## config.mk

```make
export PLATFORM = ihp-sg13g2
export DESIGN_NAME = sdram_addr_sequencer
export DESIGN_NICKNAME = d
export VERILOG_FILES = /design/src/rtl/mem_map_pkg.sv /design/src/rtl/sdram_wrap_ptr.sv /design/src/rtl/sdram_addr_sequencer.sv
export SDC_FILE = /design/constraint.sdc
export NUM_CORES = 1
export LEC_CHECK = 0
export BUFFER_PORTS_ARGS = -buffer_cell sg13g2_buf_2
export CAP_MARGIN = 25
export CORE_MARGIN = 20
export CORE_UTILIZATION = 50
export CTS_CLUSTER_DIAMETER = 60
export DETAILED_ROUTE_END_ITERATION = 8
export HOLD_SLACK_MARGIN = 0.05
export PLACE_DENSITY = 0.73
export SLEW_MARGIN = 20
export SYNTH_ARGS = -nofsm -noshare
export SYNTH_HDL_FRONTEND = slang
export SYNTH_SLANG_ARGS = --single-unit
export TNS_END_PERCENT = 20
```

## constraint.sdc

```tcl
create_clock -name CLK_48MHZ -period 4.7 [get_ports CLK_48MHZ]
set_clock_uncertainty 0.1 [all_clocks]
set_input_delay 0.47 -clock CLK_48MHZ [delete_from_list [all_inputs] [get_ports CLK_48MHZ]]
set_output_delay 0.47 -clock CLK_48MHZ [all_outputs]
set_load 0.02 [all_outputs]
```

## src/rtl/mem_map_pkg.sv

```systemverilog
// Shared SDRAM memory-map definitions: field widths, command codes and the
// linear-address to {bank, row, column} split.
package mem_map_pkg;

  localparam int unsigned BA_W  = 2;
  localparam int unsigned ROW_W = 13;
  localparam int unsigned COL_W = 9;
  localparam int unsigned LIN_W = 24;

  typedef enum logic [1:0] {
    CmdNop    = 2'b00,
    CmdWrGeig = 2'b01,
    CmdWrMag  = 2'b10,
    CmdRead   = 2'b11
  } cmd_e;

  typedef struct packed {
    logic [BA_W-1:0]  ba;
    logic [ROW_W-1:0] row;
    logic [COL_W-1:0] col;
  } bcr_t;

  function automatic bcr_t lin_to_bcr(input logic [LIN_W-1:0] lin);
    bcr_t bcr;
    bcr.ba  = lin[23:22];
    bcr.row = lin[21:9];
    bcr.col = lin[8:0];
    return bcr;
  endfunction

endpackage

```

## src/rtl/sdram_wrap_ptr.sv

```systemverilog
// Circular word pointer over a region of DEPTH words; wraps from DEPTH-1 to 0
// and never leaves the region. Synchronous clear has priority over increment.
module sdram_wrap_ptr
  import mem_map_pkg::*;
#(
  parameter int unsigned DEPTH = 32'h0080_0000
) (
  input  logic             CLK_48MHZ,
  input  logic             RST,
  input  logic             clr,
  input  logic             inc,
  output logic [LIN_W-1:0] ptr
);

  localparam logic [LIN_W-1:0] LastIdx = LIN_W'(DEPTH - 1);

  logic [LIN_W-1:0] ptr_q, ptr_d;

  always_comb begin
    ptr_d = ptr_q;
    if (clr) begin
      ptr_d = '0;
    end else if (inc) begin
      ptr_d = (ptr_q == LastIdx) ? '0 : ptr_q + 1'b1;
    end
  end

  always_ff @(posedge CLK_48MHZ or posedge RST) begin
    if (RST) begin
      ptr_q <= '0;
    end else begin
      ptr_q <= ptr_d;
    end
  end

  assign ptr = ptr_q;

endmodule

```

## src/rtl/sdram_addr_sequencer.sv

```systemverilog
// Circular write/read address source for one SDRAM region with fill tracking.
// Define SDRAM_ADDR_OVERWRITE_EN to let a write into a full region drop the oldest word.
module sdram_addr_sequencer
  import mem_map_pkg::*;
#(
  parameter logic [LIN_W-1:0] BASE_ADDR = 24'h000000,
  parameter int unsigned      DEPTH     = 32'h0080_0000
) (
  input  logic             CLK_48MHZ,
  input  logic             RST,
  input  logic             CLEAR,
  input  logic             NEXT_WRITE,
  input  logic             NEXT_READ,
  output logic [BA_W-1:0]  BA_WRITE,
  output logic [ROW_W-1:0] ROW_WRITE,
  output logic [COL_W-1:0] COL_WRITE,
  output logic [BA_W-1:0]  BA_READ,
  output logic [ROW_W-1:0] ROW_READ,
  output logic [COL_W-1:0] COL_READ,
  output logic [24:0]      FILL_COUNT,
  output logic             EMPTY,
  output logic             FULL,
  output logic             OVERFLOW,
  output logic             UNDERFLOW
);

  localparam logic [24:0] DepthCnt = 25'(DEPTH);

  logic             nw_q, nr_q;
  logic [24:0]      cnt_q, cnt_d;
  logic             empty_q, empty_d, full_q, full_d;
  logic             ovf_q, ovf_d, udf_q, udf_d;
  logic             wr_ev, rd_ev, rd_acc, wr_blocked;
  logic             wr_inc, rd_inc;
  logic [LIN_W-1:0] wr_ptr, rd_ptr;
  bcr_t             wr_bcr, rd_bcr;

  always_comb begin
    wr_ev      = NEXT_WRITE & ~nw_q;
    rd_ev      = NEXT_READ & ~nr_q;
    rd_acc     = rd_ev & (cnt_q != '0);
    // A write that finds the region full with no read freeing a slot this edge
    wr_blocked = wr_ev & (cnt_q == DepthCnt) & ~rd_acc;
`ifdef SDRAM_ADDR_OVERWRITE_EN
    wr_inc     = wr_ev;
    rd_inc     = rd_acc | wr_blocked;
`else
    wr_inc     = wr_ev & ~wr_blocked;
    rd_inc     = rd_acc;
`endif
    cnt_d = cnt_q;
    if (wr_ev && !wr_blocked && !rd_acc) begin
      cnt_d = cnt_q + 25'd1;
    end else if (rd_acc && !wr_ev) begin
      cnt_d = cnt_q - 25'd1;
    end
    ovf_d = ovf_q | wr_blocked;
    udf_d = udf_q | (rd_ev & (cnt_q == '0));
    if (CLEAR) begin
      wr_inc = 1'b0;
      rd_inc = 1'b0;
      cnt_d  = '0;
      ovf_d  = 1'b0;
      udf_d  = 1'b0;
    end
    empty_d = (cnt_d == '0);
    full_d  = (cnt_d == DepthCnt);
  end

  always_ff @(posedge CLK_48MHZ or posedge RST) begin
    if (RST) begin
      nw_q    <= 1'b0;
      nr_q    <= 1'b0;
      cnt_q   <= '0;
      empty_q <= 1'b1;
      full_q  <= 1'b0;
      ovf_q   <= 1'b0;
      udf_q   <= 1'b0;
    end else begin
      nw_q    <= NEXT_WRITE;
      nr_q    <= NEXT_READ;
      cnt_q   <= cnt_d;
      empty_q <= empty_d;
      full_q  <= full_d;
      ovf_q   <= ovf_d;
      udf_q   <= udf_d;
    end
  end

  sdram_wrap_ptr #(
    .DEPTH(DEPTH)
  ) u_wr_ptr (
    .CLK_48MHZ(CLK_48MHZ),
    .RST      (RST),
    .clr      (CLEAR),
    .inc      (wr_inc),
    .ptr      (wr_ptr)
  );

  sdram_wrap_ptr #(
    .DEPTH(DEPTH)
  ) u_rd_ptr (
    .CLK_48MHZ(CLK_48MHZ),
    .RST      (RST),
    .clr      (CLEAR),
    .inc      (rd_inc),
    .ptr      (rd_ptr)
  );

  assign wr_bcr = lin_to_bcr(BASE_ADDR + wr_ptr);
  assign rd_bcr = lin_to_bcr(BASE_ADDR + rd_ptr);

  assign BA_WRITE   = wr_bcr.ba;
  assign ROW_WRITE  = wr_bcr.row;
  assign COL_WRITE  = wr_bcr.col;
  assign BA_READ    = rd_bcr.ba;
  assign ROW_READ   = rd_bcr.row;
  assign COL_READ   = rd_bcr.col;
  assign FILL_COUNT = cnt_q;
  assign EMPTY      = empty_q;
  assign FULL       = full_q;
  assign OVERFLOW   = ovf_q;
  assign UNDERFLOW  = udf_q;

endmodule
```

==> impl_metrics.toml, run 1 <==
[status]
outcome = "complete, but fails checks"
violations = "fanout limit"

[logic_synthesis]
synth_xor_area_share_pct = 9.253
synthDominantCellAreaShare_pct = 44.05
synth_compound_area_share_pct = 4.976
synth_comb_area_leader = "simple AND/OR/NAND/NOR gates"
yosys.area_share.simple_pct = 33.15
synthFlopType = "dfrbpq_1"
avgSynthCellArea_um2 = 15.77
synthTopCellsByCount = "79 x dfrbpq_1, 78 x nor2_1, 36 x nand2_1"
post-synth-top-count-cell = "dfrbpq_1"
synth_area_leaders = "dfrbpq_1 44%, nor2_1 6.4%, xnor2_1 4.8%, xor2_1 4.5%, nand4_1 3.6%"
syn_inst = 557
ys_types = 37
ys_ff_latch = 79
synth_nets = 562
syn_area_um2 = 8785
synth_top_cell_by_area = "dfrbpq_1"
yosysWarnings = 1
synthMuxAreaShare_pct = 1.673
seq_area_frac_synth_pct = 44.05

[global_routing]
track_usage_pct = 8.469
grt_overflow = 0
antenna_found_initial = 0
first_global_vias = 4271
grt_pass1_wl_um = 28470
grt_max_degree = 17

[setup_path]
cp_slowest_cell = "nor3_1"
cpPeakStageDelay_ps = 460
cp_cell_sequence = "buf_1 > nand4_1 > nor3_1 > buf_1 > and4_1 > nand3_1 > and4_1 > nor4_1 > and4_1 > and4_1"
rrSetupSlack_ps = 2290
reg2reg_to = "FULL"
path_delay_family = "simple AND/OR/NAND/NOR gates"
path_class = "reg -> reg"
start_kind = "flip-flop"
worst_ep_required_time_ps = 4810
reg2reg_depth = 10
end_kind = "flip-flop"
path_buf_inv = 2
crit_top_cell = "and4_1"
rr_startpoint = "FILL_COUNT[1]"
cp.arrival_ps = 2530
crit_fanout = 7

[finish]
area_growth_pct = 11.07
fin_nets = 660
drive_gt1_share_pct = 16.82
fillers = 953
n_antenna_cell = 0

[floorplan]
die_area_um2 = 29780
core-area_um2 = 16960
die_height_um = 172.6
die_width_um = 172.6
start_util_pct = 51.79
taps = 0
rows = 34
num_io_pins = 82

[sta]
hold_viol = 0
maxSlewViolCount = 0
hold-worst-slack_ps = 133.4
relSlewSlack_pct = 80.93
setup_slack_ps = 2285
setup_tns_ps = 0
tightest_slew_ps = 478.2
min_period_ps = 2415
fmax_ghz = 0.4141
period_share_pct = 51.38
rsz0062_at_grt = "false"
drv_fanout = 1
setup_viol = 0

[clocking]
postCtsSetupBuffers = 0
cts_hold_buffers = 0
cts_root_buf = "buf_4"
cts_num_sinks = 79
cts_made_buffers = 17
clk_latency_ps = 340
clk_pin_slew_ps = 40
htreeDepth = 4
cts_tree = "built"
cts_resized = 0
ctsLongestPathBuffers = 2

[power_and_ir_drop]
leakagePower_uw = 0.4908
peakVddDrop_mv = 2.763
power_density_nw_per_um2 = 260.8

[placement]
port_buffers = 81
post-place-ws_ps = 2265
place.gp.congestion = 0.4973
place_hpwl_um = 14270

[route]
drcViolationCount = 0
via_count = 4274
drt_iter0_markers = 210
firstDrtPassIters = 4
wl_um = 18130
viasPerCell = 6.535
routedWlPerCell_um = 27.72
ant_nets = 0

[hold_path]
hp-class = "in -> reg"
timing.hold.worst.start = "NEXT_READ"
holdPathEnd = "nr_q"
hold_depth = 1

[run]
drv_cap = 0
-- layer usage --
layer	GRT usage [%]	wire length (µm)	vias to the layer above
Metal1	-	-	2181
Metal3	13.37	8070	117
Metal5	0.04853	31	-
Metal2	21.30	9476	1974
Metal4	0.04647	552	2
-- kinds of logic after synthesis --
| logic type | count (synthesis) |
|---|---|
| muxes | 8 |
| AOI/OAI and AO/OA | 43 |
| buffers and inverters | 70 |
| and+or+nand+nor | 301 |
| xor gates and xnor gates | 56 |
| DFF | 79 |
-- cell usage in the layout, fill, tap and decap left out, types with 16 or more instances in the layout --
cell type  synthesis  final
buf_2              5     81
buf_8              2     16
nor2_1            78     78
and4_1            16     16
nand4_1           29     29
buf_1             27     42
nor3_1            24     24
nand3_1           28     28
dfrbpq_1          79     79
and2_1            19     19
inv_1             26     27
xnor2_1           29     29
nand2_1           36     36
xor2_1            27     27
a21oi_1           21     21
-- metrics by stage --
stage | area, µm² | util [%] | cells | total power, µW
finish | 9758 | 57.52 | 654 | 2544
global route | 9758 | 57.52 | 654 | 2677
CTS | 9758 | 57.52 | 654 | 2545
detailed placement | 9360 | 55.18 | 636 | 2103
global placement | 9360 | 55.18 | 636 | 2083
floorplan | 8785 | - | 557 | 1906
-- state kept, by name, indices dropped and copies added, names as in the netlist --
signal	cells
EMPTY	1
FILL_COUNT	25
FULL	1
OVERFLOW	1
UNDERFLOW	1
nr_q	1
nw_q	1
u_rd_ptr.ptr	24
u_wr_ptr.ptr	24
-- how the worst max path moves through the flow --
stage | from | to | cells past startpoint
6_report | FILL_COUNT[1] | FULL | 10
5_1_grt | FILL_COUNT[1] | FULL | 9
4_1_cts | FILL_COUNT[1] | FULL | 10
3_5_place_dp | NEXT_READ | FULL | 9
3_3_place_gp | NEXT_READ | FULL | 9
2_1_floorplan | RST | EMPTY | 1
-- report_power, final --
part           internal (µW)  switching [µW]
Sequential              1040            85.4
Combinational            368             611
Clock                    257             180
Total                   1670             876
-- worst reg2reg max path: stages, from the launching register on --
cell and delay, ps:
dfrbpq_1 190, buf_1 150, nand4_1 250, nor3_1 460, buf_1 220, and4_1 170
nand3_1 120, and4_1 140, nor4_1 130, and4_1 210, and4_1 140
-- area by class of cell --
cell class              count  area (µm²)  area share [%]
repair buffers            123        1040           10.65
inverters                  26       141.5           1.450
clock inverters             1       5.443         0.05578
flip-flops and latches     79        3870           39.66
clock buffers              17       391.9           4.016
multi-input cells         408        4309           44.16
Note: power is estimated with default switching activity, not from simulation.
==> inputs of run 2 (changes only) <==
--- a/config.mk
+++ b/config.mk
@@ -5,6 +5,7 @@
 export SDC_FILE = /design/constraint.sdc
 export NUM_CORES = 1
 export LEC_CHECK = 0
+export ABC_AREA = 1
 export BUFFER_PORTS_ARGS = -buffer_cell sg13g2_buf_2
 export CAP_MARGIN = 25
 export CORE_MARGIN = 20
==> constraint.sdc (replaced) <==
create_clock -name CLK_48MHZ -period 2.25 [get_ports CLK_48MHZ]
set_clock_uncertainty 0.1 [all_clocks]
set_input_delay 0.225 -clock CLK_48MHZ [delete_from_list [all_inputs] [get_ports CLK_48MHZ]]
set_output_delay 0.225 -clock CLK_48MHZ [all_outputs]
set_load 0.02 [all_outputs]
==> impl_metrics.toml, run 2 <==
[floorplan]
taps = 0
start_util_pct = 51.59
num_io_pins = 82
die_height_um = 168.2
die_width_um = 168.2
core-area_um2 = 15930
rows = 33
die_area_um2 = 28290

[logic_synthesis]
avgSynthCellArea_um2 = 13.36
synth_area_leaders = "dfrbpq_1 47%, nor2_1 9.9%, nand2_1 8.7%, inv_1 5.8%, nor3_1 5.7%"
synth_nets = 620
post-synth-top-count-cell = "nor2_1"
synthDominantCellAreaShare_pct = 47.10
synthTopCellsByCount = "112 x nor2_1, 98 x nand2_1, 88 x inv_1"
syn_area_um2 = 8217
ys_types = 25
syn_inst = 615
synthFlopType = "dfrbpq_1"
yosysWarnings = 1
ys_ff_latch = 79
seq_area_frac_synth_pct = 47.10
synth_top_cell_by_area = "dfrbpq_1"

[sta]
tightest_slew_ps = 293.3
relSlewSlack_pct = 88.30
hold_viol = 0
maxSlewViolCount = 0
min_period_ps = 2089
period_share_pct = 92.85
drv_fanout = 1
setup_viol = 0
fmax_ghz = 0.4786

[finish]
final_area_um2 = 9629
largest_register_ffs = 25
drive_gt1_share_pct = 18.56
fin_nets = 755
final_common_cell = "nor2_1"
area_growth_pct = 17.18
final_cell_mix = "107 x nor2_1, 94 x nand2_1, 88 x inv_1"
fillers = 898
n_antenna_cell = 0
fin_cells = 749

[route]
via_count = 4388
drcViolationCount = 0
ant_nets = 0
metal2_length_um = 9165
routedWlPerCell_um = 22.90
wl_um = 17150
wl_metal4_um = 719
viasPerCell = 5.858
wl_metal3_um = 7265
top_layer = "Metal4"
firstDrtPassIters = 4
drt_iter0_markers = 200

[power_and_ir_drop]
comb_power_share_pct = 13.5
p_clk_share_pct = 26.6
leakagePower_uw = 0.4348
pwr-share-seq_pct = 59.9
power_density_nw_per_um2 = 348.7
peakVddDrop_mv = 6.818
p_int_uw = 2665
switching_share_pct = 20.62
p_sw_uw = 692.4

[clocking]
clk_latency_ps = 330
ctsLongestPathBuffers = 2
cts_num_sinks = 79
cts_root_buf = "buf_4"
clk_pin_slew_ps = 30
htreeDepth = 4
cts_made_buffers = 17
cts_tree = "built"

[setup_path]
path_delay_family = "simple AND/OR/NAND/NOR gates"
cpPeakStageDelay_ps = 210
crit_top_cell = "nand2_1"
start_kind = "flip-flop"
cp_slowest_cell = "dfrbpq_1"
path_class = "reg -> reg"
path_buf_inv = 2
worst_ep_required_time_ps = 2340
crit_fanout = 4
cp_cell_sequence = "nand3_1 > nor2_2 > nand4_1 > nor3_2 > nand4_1 > buf_2 > nor3_2 > buf_1 > nand2_1 > nand2_1 > a21oi_1 > nor2_1 > nand2_1 > nor3_1"
cp.arrival_ps = 2180
end_kind = "flip-flop"

[placement]
place_inst = 718
port_buffers = 81
placed_area_um2 = 9018
place_hpwl_um = 13780
place.gp.congestion = 0.5356

[global_routing]
antenna_found_initial = 0
grt_pass1_wl_um = 27210
track_usage_pct = 8.251
first_global_vias = 4349
grt_max_degree = 17
grt_overflow = 0

[hold_path]
hp-class = "in -> async"

[status]
violations = "fanout limit"
outcome = "complete, but fails checks"

[run]
drv_cap = 0
-- run 2: changes by cell type after synthesis, sizes merged, moves of 27 or more --
cell | previous run | this run
nand2 | 37 | 103
xnor2 | 29 | 2
nor3 | 26 | 56
nor2 | 78 | 116
inv | 26 | 90
xor2 | 27 | 0
-- run 2: through the flow --
stage	worst slack, ps	total power, µW	util [%]	setup TNS (ps)	hold slack (ps)
floorplan	345.9	2331	-	0	157.2
global placement	186.3	2440	56.62	0	183.6
detailed placement	45.00	2451	56.62	0	187.3
CTS	26.91	3346	59.42	0	99.69
global route	-10.83	3483	60.46	-15.98	95.82
finish	160.8	3358	60.46	0	116.1
-- run 2: cell families (layout without fill, tap and decap cells) --
group,Yosys count,in the layout,synth area share (%)
xor+xnor,2,2,0.3533
compound gates,49,49,5.453
flops,79,79,47.10
simple gates,377,377,38.29
buf+inv,108,242,8.810
-- run 2: what timing repair did --
item                                    CTS  global route
setup buffers                             0            10
endpoints found under the hold margin     6             0
endpoints found under the setup margin    0            18
hold buffers                              3             0
resized for setup                         0            23
-- run 2: worst paths after layout --
check,to,depth (start not counted),slack [ps],startpoint
max reg2reg,FULL,14,160,FILL_COUNT[2]
min,u_wr_ptr.ptr[0],2,120,RST
min in group CLK_48MHZ,u_wr_ptr.ptr[23],2,190,u_wr_ptr.ptr[23]
max,FULL,14,160,FILL_COUNT[2]
max in group asynchronous,FULL,5,1340,RST
min reg2reg,u_wr_ptr.ptr[23],2,190,u_wr_ptr.ptr[23]
-- run 2: metal layers --
metal,vias to the layer above,global-route usage (%)
Metal1,2314,-
Metal2,1959,21.75
Metal3,115,12.39
Metal4,0,0
Metal5,-,0
-- run 2: power groups by stage --
| stage | sequential (µW) | combinational, µW | clock [µW] |
|---|---|---|---|
| global placement | 2030 | 415 | 0 |
| finish | 2010 | 453 | 893 |
| CTS | 2010 | 428 | 908 |
| floorplan | 2050 | 279 | 0 |
| detailed placement | 2030 | 422 | 0 |
| global route | 2020 | 502 | 964 |
-- run 2: cell type report --
cell class	instances	area [µm²]	area share (%)
Sequential cell	79	3877	40.27
Multi-Input combinational cell	428	3681	38.23
Timing Repair Buffer	134	1178	12.23
Inverter	90	495.3	5.144
Clock buffer	17	391.9	4.070
Clock inverter	1	5.443	0.05653
==> inputs of run 3 (changes only) <==
--- a/config.mk
+++ b/config.mk
@@ -9,11 +9,11 @@
 export BUFFER_PORTS_ARGS = -buffer_cell sg13g2_buf_2
 export CAP_MARGIN = 25
 export CORE_MARGIN = 20
-export CORE_UTILIZATION = 50
+export CORE_UTILIZATION = 30
 export CTS_CLUSTER_DIAMETER = 60
 export DETAILED_ROUTE_END_ITERATION = 8
 export HOLD_SLACK_MARGIN = 0.05
-export PLACE_DENSITY = 0.73
+export MAX_ROUTING_LAYER = Metal4
 export SLEW_MARGIN = 20
 export SYNTH_ARGS = -nofsm -noshare
 export SYNTH_HDL_FRONTEND = slang
==> impl_metrics.toml, run 3 (synthesis gave the netlist of run 2 again) <==
[sta]
drv_fanout = 1
maxSlewViolCount = 0
fmax_ghz = 0.4782
min_period_ps = 2091
hold_viol = 0
relSlewSlack_pct = 87.26
setup_slack_ps = 158.6
period_share_pct = 92.95
tightest_slew_ps = 319.6
setup_viol = 0

[clocking]
htreeDepth = 4
cts_root_buf = "buf_8"
clk_latency_ps = 290
ctsLongestPathBuffers = 2
cts_tree = "built"
clk_pin_slew_ps = 30
cts_num_sinks = 79
cts_made_buffers = 17

[power_and_ir_drop]
peakVddDrop_mv = 9.065
power_density_nw_per_um2 = 397.9
p_total_uw = 3985
leakagePower_uw = 1.092

[floorplan]
die_width_um = 205.5
start_util_pct = 30.62
core-area_um2 = 26840
rows = 43
num_io_pins = 82
die_area_um2 = 42230
die_height_um = 205.5
taps = 0

[setup_path]
worst_ep_required_time_ps = 2330
crit_start = "FILL_COUNT[19]"
cp_slowest_cell = "dfrbpq_1"
rr_startpoint = "FILL_COUNT[19]"
cpPeakStageDelay_ps = 220
reg2reg_depth = 19
end_kind = "flip-flop"
cp_cell_sequence = "nor2_2 > nand2_1 > nor2_1 > nand2_1 > nor2_2 > nand2_1 > nand2_2 > buf_2 > nand4_1 > nand2_1 > nand2_1 > nand3_1 > nand2_1 > nor2_1 > nand2_1 > nor2b_1 > nand3_1 > nor2_1 > nand2_1"
path_class = "reg -> reg"
crit_fanout = 7
start_kind = "flip-flop"
cp.arrival_ps = 2170
crit_top_cell = "nand2_1"

[route]
firstDrtPassIters = 4
viasPerCell = 5.766
drt_iter0_markers = 202
wl_um = 18230
routedWlPerCell_um = 24.09
ant_nets = 0
drcViolationCount = 0
via_count = 4365

[global_routing]
first_global_vias = 4456
grt_pass1_wl_um = 28580
grt_max_degree = 17
track_usage_pct = 8.241
grt_overflow = 0
antenna_found_initial = 0

[finish]
drive_gt1_share_pct = 17.44
fin_cells = 757
n_antenna_cell = 0
fin_nets = 763
fillers = 1778
largest_register_ffs = 25
final_area_um2 = 10020
area_growth_pct = 21.88
final_cell_mix = "108 x nor2_1, 96 x nand2_1, 90 x buf_2"
final_common_cell = "nor2_1"

[hold_path]
hp-class = "in -> async"

[placement]
place.gp.congestion = 0.6483
port_buffers = 81
placed_area_um2 = 9083
post-place-ws_ps = 106.7
place_inst = 726
place_hpwl_um = 14500

[status]
outcome = "complete, but fails checks"
violations = "fanout limit"

[run]
drv_cap = 0
run 3: cell types whose count changed in the layout (fill, tap and decap cells not counted), sizes merged:
cell	change
buf	+8
run 3: area by class of cell:
class | instances | area (µm²) | share of cell area [%]
Multi-Input combinational cell | 428 | 3669 | 36.63
Clock inverter | 1 | 5.443 | 0.05435
Timing Repair Buffer | 142 | 1228 | 12.26
Clock buffer | 17 | 749.3 | 7.482
Inverter | 90 | 493.5 | 4.928
Sequential cell | 79 | 3870 | 38.64
run 3: per-stage QoR:
step	utilization, %	hold WS, ps	setup TNS, ps
after CTS	36.84	179.0	0
after floorplan	-	157.2	0
final	37.32	177.8	0
after global routing	37.32	195.7	-28.85
after detailed placement	33.84	177.2	0
after global placement	33.84	171.1	0
run 3: routing by layer:
metal	vias up	wire length (µm)	GRT usage [%]
Metal1	2321	-	-
Metal5	-	0	-
Metal4	0	307	0
Metal3	52	8349	9.666
Metal2	1992	9576	14.62
run 3: path summary, 6_finish.rpt:
| check | to | slack (ps) |
|---|---|---|
| worst max-delay path | EMPTY | 160 |
| min in group CLK_48MHZ | u_rd_ptr.ptr[23] | 190 |
| worst max register to register | EMPTY | 160 |
| worst min-delay path | FILL_COUNT[0] | 180 |
| max in group asynchronous | u_wr_ptr.ptr[3] | 1270 |
| worst min register to register | u_rd_ptr.ptr[23] | 190 |
run 3: timing repair:
| action | 4_1_cts | 5_1_grt |
|---|---|---|
| setup buffers | 0 | 10 |
| hold endpoints to repair | 4 | 0 |
| endpoints found under the setup margin | 0 | 8 |
| hold buffers | 3 | 0 |
| resized for setup | 0 | 10 |
run 3: worst max-delay path, delay by kind of cell (launching register included):
kind,cells,cell delay (ps)
buffers and inverters,1,140
and+or+nand+nor,18,1490
DFF,1,220
run 3: where the power goes:
part | internal (µW) | switching (µW)
combinational | 157 | 311
clock | 1060 | 446
sequential | 1970 | 32.3
total | 3190 | 789
